==> src/rtl/hazard_stall_controller.sv <==
// Pipeline sequencer around the decoder: load-use stall, data-memory wait with timeout, redirect flush.
// Optional build macro HAZARD_PERF_CNT_EN adds stall/flush cycle counters (stall_cnt_o, flush_cnt_o).
module hazard_stall_controller #(
  parameter int MEM_TIMEOUT  = 16,
  parameter int FLUSH_CYCLES = 2
) (
  input  logic       clk_i,
  input  logic       rst_i,
  input  logic       dec_valid_i,
  input  logic [4:0] dec_rs1_i,
  input  logic [4:0] dec_rs2_i,
  input  logic [4:0] dec_rd_i,
  input  logic       dec_uses_rs2_i,
  input  logic       dec_is_load_i,
  input  logic       dec_mem_op_i,
  input  logic       redirect_i,
  input  logic       dmem_ack_i,
  output logic       stall_o,
  output logic       pc_en_o,
  output logic       flush_o,
  output logic       dmem_req_o,
  output logic       mem_err_o,
  output logic [1:0] state_o
`ifdef HAZARD_PERF_CNT_EN
  ,
  output logic [31:0] stall_cnt_o,
  output logic [31:0] flush_cnt_o
`endif
);

  // Handshake: dmem_req_o is a level held from the first MEM_WAIT cycle until the
  // cycle dmem_ack_i is seen high (or the timeout fires); ack outside MEM_WAIT is ignored.

  typedef enum logic [1:0] {
    ST_RUN      = 2'b00,
    ST_LOAD_USE = 2'b01,
    ST_MEM_WAIT = 2'b10,
    ST_FLUSH    = 2'b11
  } state_t;

  localparam logic [7:0] TMO_LAST   = 8'(MEM_TIMEOUT - 1);
  localparam logic [1:0] FLUSH_LOAD = 2'(FLUSH_CYCLES - 1);

  state_t      state_q, state_d;
  logic [7:0]  tmo_cnt_q, tmo_cnt_d;
  logic [1:0]  flush_cnt_q, flush_cnt_d;
  logic        ex_valid_q, ex_valid_d;
  logic [4:0]  ex_rd_q, ex_rd_d;
  logic        ex_is_load_q, ex_is_load_d;
  logic        stall_q, stall_d;
  logic        flush_q, flush_d;
  logic        dmem_req_q, dmem_req_d;
  logic        mem_err_q, mem_err_d;

  logic        advance;
  logic        hazard;

  always_comb begin
    advance = dec_valid_i && !stall_q && !flush_q;
    hazard  = ex_valid_q && ex_is_load_q && (ex_rd_q != 5'd0) && dec_valid_i &&
              ((dec_rs1_i == ex_rd_q) || (dec_uses_rs2_i && (dec_rs2_i == ex_rd_q)));
  end

  always_comb begin
    state_d     = state_q;
    tmo_cnt_d   = tmo_cnt_q;
    flush_cnt_d = flush_cnt_q;
    mem_err_d   = 1'b0;
    case (state_q)
      ST_RUN: begin
        if (redirect_i) begin
          state_d     = ST_FLUSH;
          flush_cnt_d = FLUSH_LOAD;
        end else if (hazard) begin
          state_d = ST_LOAD_USE;
        end else if (advance && dec_mem_op_i) begin
          state_d   = ST_MEM_WAIT;
          tmo_cnt_d = 8'd0;
        end
      end
      ST_LOAD_USE: begin
        // The bubble is a single cycle; a redirect makes it moot.
        if (redirect_i) begin
          state_d     = ST_FLUSH;
          flush_cnt_d = FLUSH_LOAD;
        end else begin
          state_d = ST_RUN;
        end
      end
      ST_MEM_WAIT: begin
        if (dmem_ack_i) begin
          state_d = ST_RUN;
        end else if (tmo_cnt_q >= TMO_LAST) begin
          state_d   = ST_RUN;
          mem_err_d = 1'b1;
        end else if (tmo_cnt_q != 8'hFF) begin
          tmo_cnt_d = tmo_cnt_q + 8'd1;
        end
      end
      ST_FLUSH: begin
        if (redirect_i) begin
          flush_cnt_d = FLUSH_LOAD;
        end else if (flush_cnt_q == 2'd0) begin
          state_d = ST_RUN;
        end else begin
          flush_cnt_d = flush_cnt_q - 2'd1;
        end
      end
      default: state_d = ST_RUN;
    endcase

    // Outputs are registered decodes of the next state.
    stall_d    = (state_d == ST_LOAD_USE) || (state_d == ST_MEM_WAIT);
    flush_d    = (state_d == ST_FLUSH);
    dmem_req_d = (state_d == ST_MEM_WAIT);
  end

  always_comb begin
    ex_valid_d   = advance;
    ex_rd_d      = advance ? dec_rd_i : ex_rd_q;
    ex_is_load_d = advance ? dec_is_load_i : ex_is_load_q;
  end

  always_ff @(posedge clk_i or posedge rst_i) begin
    if (rst_i) begin
      state_q      <= ST_RUN;
      tmo_cnt_q    <= 8'd0;
      flush_cnt_q  <= 2'd0;
      ex_valid_q   <= 1'b0;
      ex_rd_q      <= 5'd0;
      ex_is_load_q <= 1'b0;
      stall_q      <= 1'b0;
      flush_q      <= 1'b0;
      dmem_req_q   <= 1'b0;
      mem_err_q    <= 1'b0;
    end else begin
      state_q      <= state_d;
      tmo_cnt_q    <= tmo_cnt_d;
      flush_cnt_q  <= flush_cnt_d;
      ex_valid_q   <= ex_valid_d;
      ex_rd_q      <= ex_rd_d;
      ex_is_load_q <= ex_is_load_d;
      stall_q      <= stall_d;
      flush_q      <= flush_d;
      dmem_req_q   <= dmem_req_d;
      mem_err_q    <= mem_err_d;
    end
  end

  assign stall_o    = stall_q;
  assign pc_en_o    = !stall_q;
  assign flush_o    = flush_q;
  assign dmem_req_o = dmem_req_q;
  assign mem_err_o  = mem_err_q;
  assign state_o    = state_q;

`ifdef HAZARD_PERF_CNT_EN
  logic [31:0] stall_pc_q, stall_pc_d;
  logic [31:0] flush_pc_q, flush_pc_d;

  always_comb begin
    stall_pc_d = stall_q ? stall_pc_q + 32'd1 : stall_pc_q;
    flush_pc_d = flush_q ? flush_pc_q + 32'd1 : flush_pc_q;
  end

  always_ff @(posedge clk_i or posedge rst_i) begin
    if (rst_i) begin
      stall_pc_q <= 32'd0;
      flush_pc_q <= 32'd0;
    end else begin
      stall_pc_q <= stall_pc_d;
      flush_pc_q <= flush_pc_d;
    end
  end

  assign stall_cnt_o = stall_pc_q;
  assign flush_cnt_o = flush_pc_q;
`endif

endmodule

==> config.mk <==
export PLATFORM = asap7
export DESIGN_NAME = hazard_stall_controller
export DESIGN_NICKNAME = d
export VERILOG_FILES = /design/src/rtl/hazard_stall_controller.sv
export SDC_FILE = /design/constraint.sdc
export NUM_CORES = 1
export LEC_CHECK = 0
export BUFFER_PORTS_ARGS = -buffer_cell BUFx2_ASAP7_75t_R
export CAP_MARGIN = 20
export CORE_ASPECT_RATIO = 0.8
export CORE_MARGIN = 3
export CORE_UTILIZATION = 40
export CORNER = TC
export CTS_CLUSTER_SIZE = 12
export DETAILED_ROUTE_END_ITERATION = 7
export PLACE_DENSITY = 0.74
export SYNTH_ARGS = -nofsm -noshare
export SYNTH_HDL_FRONTEND = slang
export SYNTH_SLANG_ARGS = --single-unit
==> constraint.sdc <==
# times in ps, capacitances in fF
create_clock -name clk_i -period 460 [get_ports clk_i]
set_clock_uncertainty 20 [all_clocks]
set_input_delay 23 -clock clk_i [delete_from_list [all_inputs] [get_ports clk_i]]
set_output_delay 23 -clock clk_i [all_outputs]
set_load 2 [all_outputs]
==> impl_metrics.env, run 1 <==
export IMPL_status="finished, final reports clean"
export IMPL_post_route_period_util_pct=75.3
export IMPL_dr_wl_m3_um=186
export IMPL_grt_pass1_vias=1293
export IMPL_clock_latency_ps=49
export IMPL_avgRoutedWirePerCell_um=1.77
export IMPL_totalWireLength_um=405
export IMPL_p_leak_uw=0.0155
export IMPL_grt_start_max_net_pins=24
export IMPL_cp_required_ps=469
export IMPL_pin_count=30
export IMPL_nNetsFinal=211
export IMPL_synthToLayoutAreaGrowth_pct=34.4
export IMPL_slew_violations=0
export IMPL_dp_hpwl_um=328
export IMPL_drt_first_pass_iters=3
export IMPL_path_class="reg2reg"
export IMPL_ant_nets=0
export IMPL_ys_ff_latch=23
export IMPL_cp_end_kind="register"
export IMPL_tritoncts="done"
export IMPL_wl_m4_um=37
export IMPL_grt_pass1_wl_um=646
export IMPL_core_area_um2=41.6
export IMPL_worst_pin_slew_ps=192
export IMPL_clock_fmax_mhz=2890
export IMPL_port_buffer_count=29
export IMPL_slowest_stage="DFFASRHQNx1"
export IMPL_startpoint_type="register"
export IMPL_synth_warning_count=1
export IMPL_die_x_um=13.4
export IMPL_ir_drop_mv=3.20
export IMPL_avgSynthCellArea_um2=0.155
export IMPL_hold_viol=0
export IMPL_overflow=0
export IMPL_drive_above_1_share_pct=46.5
export IMPL_cp_cell_sequence="AND5x1 -> OR4x1 -> AO32x1 -> AO221x1 -> OA211x2 -> OAI21x1"
export IMPL_root_buffer="BUFx2"
export IMPL_drt_m2_wl_um=128
export IMPL_critPathMaxStageDelay_ps=87
export IMPL_rsz0062_at_grt="no"
export IMPL_dpl_worst_slack_ps=119
export IMPL_synth_cell_types=29
export IMPL_drc=0
export IMPL_fin_ws_ps=114
export IMPL_post_cts_repair_setup_buffers=0
export IMPL_place_congestion=0.536
export IMPL_worstPathArrival_ps=356
export IMPL_num_vias=1293
export IMPL_vias_per_cell=5.65
export IMPL_die_y_um=11.9
export IMPL_postSynthCellCount=113
export IMPL_finalSetupViolCount=0
export IMPL_n_antenna_cell=0
export IMPL_cts_resized=0
export IMPL_cts_sinks=23
export IMPL_async_reset_ff_share_pct=100
export IMPL_hold_buffers=18
export IMPL_crit_buf_inv=0
export IMPL_timing_reg2reg_setup_slack_ps=114
export IMPL_relSlewSlack_pct=40.1
export IMPL_clkSlewWorstSetupHoldPaths_ps=41
export IMPL_power_density_nw_per_um2=11300
export IMPL_initial_core_util_pct=42.1
export IMPL_synth_flop_cell="DFFASRHQNx1"
export IMPL_crit_family="compound AO/OA/AOI/OAI gates"
export IMPL_cts_made_buffers=3
export IMPL_dr_first_iter_drc_count=30
export IMPL_clockBufferDepth=2
export IMPL_rows=21
export IMPL_ys_seq_area_share_pct=49.8
export IMPL_final_util_pct=56.6
export IMPL_h_tree_depth=1
export IMPL_synth_area_um2=17.5
export IMPL_die_area_um2=160
export IMPL_hold_path_class="in2reg"
export IMPL_finalSetupTns_ps=0
export IMPL_track_usage_pct=3.18
export IMPL_maxCapViolations=0
export IMPL_critPathMaxFanout=6
export IMPL_min_period_ps=346
## sequential cells by signal, summed over array words and instances (netlist names)
name and cells:
mem_err_o 1, flush_cnt_q 2, ex_valid_q 1, flush_o 1
ex_rd_q 5, ex_is_load_q 1, tmo_cnt_q 8, stall_o 1
state_o 2, dmem_req_o 1
## per-layer routing
layer / share of wire (%) / global-route usage [%]
M2: 32 / 6.02
M3: 46 / 6.05
M4: 9.1 / 1.02
M5: 13 / 2.59
M6: 0 / 0
M7: 0 / 0
## tightest hold or removal path, cell delays in order
cell and delay (ps):
BUFx2 15, BUFx2 17, BUFx2 17, OA21x2 22
## area by class of cell
type	instances	area (um2)
sequential	23	8.72
tap	42	1.22
timing repair buffer	50	3.65
tie	23	1.01
clock buffer	4	0.423
multi-input combinational	68	7.63
fill	204	18.1
inverter	19	0.919
## cells in the mapped netlist, drive strengths merged (2+ instances only)
cell	count	area share (%)
AND2	3	2.0
AND3	2	1.0
AND4	2	1.2
AO21	3	1.5
BUF	2	1.2
DFFASRHQN	23	50
INV	19	5.2
NAND2	11	5.5
NOR2	5	3.8
OA21	11	6.4
OAI21	5	3.3
OR3	6	3.1
OR4	3	1.7
OR5	2	1.3
XNOR2	9	8.2
## per-stage QoR
| step | total power, uW | instances | hold WS [ps] | instance area (um2) |
|---|---|---|---|---|
| global placement | 227 | 204 | 29.7 | 21.6 |
| CTS | 266 | 226 | 0.428 | 23.3 |
| detailed placement | 230 | 204 | 30.5 | 21.6 |
| global route | 276 | 229 | 0.0481 | 23.6 |
| finish | 265 | 229 | 2.98 | 23.6 |
| floorplan | 211 | 135 | 9.91 | 18.5 |
## worst paths after layout
check	startpoint	to	depth (start not counted)
min in group asynchronous	rst_i	ex_rd_q[4]	3
max in group asynchronous	rst_i	stall_o	3
worst min register to register	flush_cnt_q[1]	flush_cnt_q[1]	1
worst min-delay path	dec_rd_i[0]	ex_rd_q[0]	4
worst max register to register	ex_rd_q[2]	tmo_cnt_q[2]	6
worst max-delay path	ex_rd_q[2]	tmo_cnt_q[2]	6
## placed cells by master (no fill, tap or decap), types with 2 or more instances in the layout
master,n
OA21x2,11
OR5x1,2
AND3x1,2
BUFx2,53
OR3x1,5
AO21x1,3
DFFASRHQNx1,23
OR4x1,3
INVx1,16
XNOR2x2,9
NAND2x1,11
TIEHIx1,23
AND4x1,2
AND2x2,2
NOR2x2,4
OAI21x1,5
## power by group
| group | switching [uW] | internal, uW | total (uW) |
|---|---|---|---|
| sequential | 22.7 | 77.7 | 100 |
| combinational | 63.4 | 67.5 | 131 |
| clock | 18.2 | 15.9 | 34.0 |
| total | 104 | 161 | 265 |
## kinds of logic (layout without fill, tap and decap cells)
kind of cell    count (synthesis)  after routing  share of synthesized area (%)
xor+xnor                       10             10                           9.15
flops                          23             23                           49.8
other cells                     1             23                          0.250
simple gates                   35             35                           20.3
buf+inv                        21             73                           6.49
compound gates                 23             23                           14.1
Power figures use the tool's default switching activity.
==> run 2: changes to the inputs <==
Settings changed: ABC_AREA from default to 1, PLACE_DENSITY 0.74 to 0.73.
Clock period 460 ps to 360 ps, I/O delays scaled along.
==> run 2 against run 1 <==
Compared with the run above: die area grew 7.8%; via count rose by 8.7%; first-iteration DRC count grew 6.7%; clock-buffer cell count shrank 1; sequential cell count did not move; combinational power is 79% higher; maximum frequency up 6.8%; critical path type unchanged; highest routed layer unchanged.
==> impl_metrics.env, run 2 <==
export IMPL_drive_above_1_share_pct=40.6
export IMPL_root_buffer="BUFx2"
export IMPL_clock_fmax_mhz=3080
export IMPL_power_switching_uw=181
export IMPL_rsz0062_at_grt="no"
export IMPL_h_tree_depth=1
export IMPL_synth_comb_area_leader="simple AND/OR/NAND/NOR gates"
export IMPL_switching_share_pct=45.8
export IMPL_clockBufferDepth=2
export IMPL_rows=22
export IMPL_place_congestion=0.519
export IMPL_dr_wl_m3_um=170
export IMPL_drt_m2_wl_um=144
export IMPL_final_common_cell="BUFx2"
export IMPL_num_vias=1406
export IMPL_initial_core_util_pct=43.1
export IMPL_synth_xor_area_share_pct=9.54
export IMPL_async_reset_ff_share_pct=100
export IMPL_cts_made_buffers=3
export IMPL_pwr_share_comb_pct=59.3
export IMPL_synth_area_um2=20.2
export IMPL_internal_power_uw=214
export IMPL_regMostFlops="tmo_cnt_q"
export IMPL_fin_ws_ps=35.5
export IMPL_vias_per_cell=5.35
export IMPL_reg_top3="tmo_cnt_q: 8 flops, ex_rd_q: 5 flops"
export IMPL_dpl_worst_slack_ps=41.0
export IMPL_die_x_um=13.9
export IMPL_critPathMaxFanout=5
export IMPL_synth_top_area_share_pct=43.2
export IMPL_relSlewSlack_pct=39.3
export IMPL_tritoncts="done"
export IMPL_n_antenna_cell=0
export IMPL_pin_count=30
export IMPL_total_power_uw=394
export IMPL_synth_most_common_cell="DFFASRHQNx1"
export IMPL_dp_hpwl_um=331
export IMPL_synth_fa_ha_area_share_pct=0
export IMPL_clock_latency_ps=51
export IMPL_post_cts_repair_setup_buffers=0
export IMPL_synthTopCellsByArea="DFFASRHQNx1 43%, XOR2x2 8.7%, NAND2x1 5.2%"
export IMPL_dr_first_iter_drc_count=32
export IMPL_die_y_um=12.4
export IMPL_hold_viol=0
export IMPL_path_class="reg2reg"
export IMPL_drc=0
export IMPL_cts_sinks=23
export IMPL_worst_pin_slew_ps=194
export IMPL_synthToLayoutAreaGrowth_pct=31.6
export IMPL_finalSetupTns_ps=0
export IMPL_cts_resized=0
export IMPL_port_buffer_count=29
export IMPL_ant_nets=0
export IMPL_totalWireLength_um=398
export IMPL_hold_buffers=24
export IMPL_synth_commonest_cells="23 x DFFASRHQNx1, 21 x INVx1, 12 x NAND2x1, 12 x NOR2x1"
export IMPL_synth_flop_cell="DFFASRHQNx1"
export IMPL_avgSynthCellArea_um2=0.144
export IMPL_nNetsFinal=243
export IMPL_core_area_um2=46.8
export IMPL_synth_compound_area_share_pct=11.1
export IMPL_status="finished, final reports clean"
export IMPL_grt_pass1_wl_um=627
export IMPL_synth_cell_types=25
export IMPL_postSynthCellCount=140
export IMPL_track_usage_pct=2.85
export IMPL_largest_register_ffs=8
export IMPL_overflow=0
export IMPL_power_density_nw_per_um2=14800
export IMPL_seqPwrFrac_pct=32.1
export IMPL_post_route_period_util_pct=90.1
export IMPL_synth_warning_count=1
export IMPL_maxCapViolations=0
export IMPL_ir_drop_mv=5.06
export IMPL_slew_violations=0
export IMPL_ys_ff_latch=23
export IMPL_min_period_ps=324
export IMPL_cp_end_kind="register"
export IMPL_synth_largest_area_cell="DFFASRHQNx1"
export IMPL_synth_simple_gate_area_share_pct=28.8
export IMPL_grt_start_max_net_pins=24
export IMPL_die_area_um2=172
export IMPL_worstPathArrival_ps=337
export IMPL_cp_required_ps=373
export IMPL_clkPwrFrac_pct=8.7
export IMPL_ys_seq_area_share_pct=43.2
export IMPL_p_leak_uw=0.0169
export IMPL_mostFrequentLayoutCells="56 x BUFx2, 23 x DFFASRHQNx1, 23 x TIEHIx1"
export IMPL_grt_pass1_vias=1357
export IMPL_clkSlewWorstSetupHoldPaths_ps=42
export IMPL_hold_path_class="in2reg"
export IMPL_final_cells=263
export IMPL_finalSetupViolCount=0
export IMPL_drt_first_pass_iters=3
export IMPL_whs_ps=1.16
export IMPL_startpoint_type="register"
export IMPL_avgRoutedWirePerCell_um=1.51
export IMPL_placed_cells=235
export IMPL_wl_m4_um=38
## run 2: cell count changes in the layout (fill, tap and decap cells not counted), sizes merged, moves of 3 or more
cell   before  now
AND3        2    7
AO21        3   11
BUF        54   58
INV        19   26
NAND2      11   17
NAND3       0    4
NOR2        5   16
OA21       11    1
OR4         3    0
XNOR2       9    1
XOR2        1   11
## run 2: critical path: stages, from the launching register on
cell,delay (ps)
DFFASRHQNx1,88
XOR2x2,40
NAND2x1,17
NOR3x1,16
NOR2x1,18
NOR2x1,14
OAI21x1,31
BUFx3,35
NAND3x1,13
NAND2x1,14
## run 2: layout make-up
type,instances,area [um2]
Tap cell,44,1.28
Tie cell,23,1.01
Sequential cell,23,8.72
Clock buffer,3,0.219
Multi-Input combinational cell,89,9.97
Timing Repair Buffer,55,4.04
Fill cell,237,20.3
Inverter,25,1.22
Clock inverter,1,0.0875
## run 2: path summary, 6_finish.rpt
kind	start	endpoint	slack, ps	cells past startpoint
setup / recovery	ex_rd_q[2]	tmo_cnt_q[3]	36	9
min in group asynchronous	rst_i	ex_rd_q[0]	5	3
setup reg to reg	ex_rd_q[2]	tmo_cnt_q[3]	36	9
hold reg to reg	tmo_cnt_q[7]	tmo_cnt_q[7]	39	1
max in group asynchronous	rst_i	flush_o	278	3
hold / removal	redirect_i	flush_cnt_q[1]	1	5
## run 2: power groups by stage
stage	Sequential [uW]	Combinational [uW]	Clock (uW)
2_1_floorplan	125	191	0
3_3_place_gp	129	219	0
3_5_place_dp	129	219	0
4_1_cts	127	235	34.5
5_1_grt	129	246	36.2
6_report	126	234	34.2
## run 2: cell families after synthesis
group / count (synthesis)
xor gates and xnor gates: 12
and+or+nand+nor: 55
AOI/OAI and AO/OA: 22
DFF: 23
other: 1
buffers and inverters: 27
## run 2: stage by stage
step,util (%),cell area [um2]
floorplan,-,21.1
global placement,52.3,24.5
detailed placement,52.3,24.5
CTS,56.7,26.6
global route,56.7,26.6
finish,56.7,26.6
## run 2: metal layers
| metal | part of all wire, % | vias to the layer above | track usage (%) |
|---|---|---|---|
| M3 | 43 | 73 | 5.05 |
| M6 | 0 | 0 | 0 |
| M1 | - | 569 | - |
| M4 | 9.5 | 32 | 1.58 |
| M2 | 36 | 732 | 5.73 |
| M7 | 0 | - | 0 |
| M5 | 11 | 0 | 1.73 |
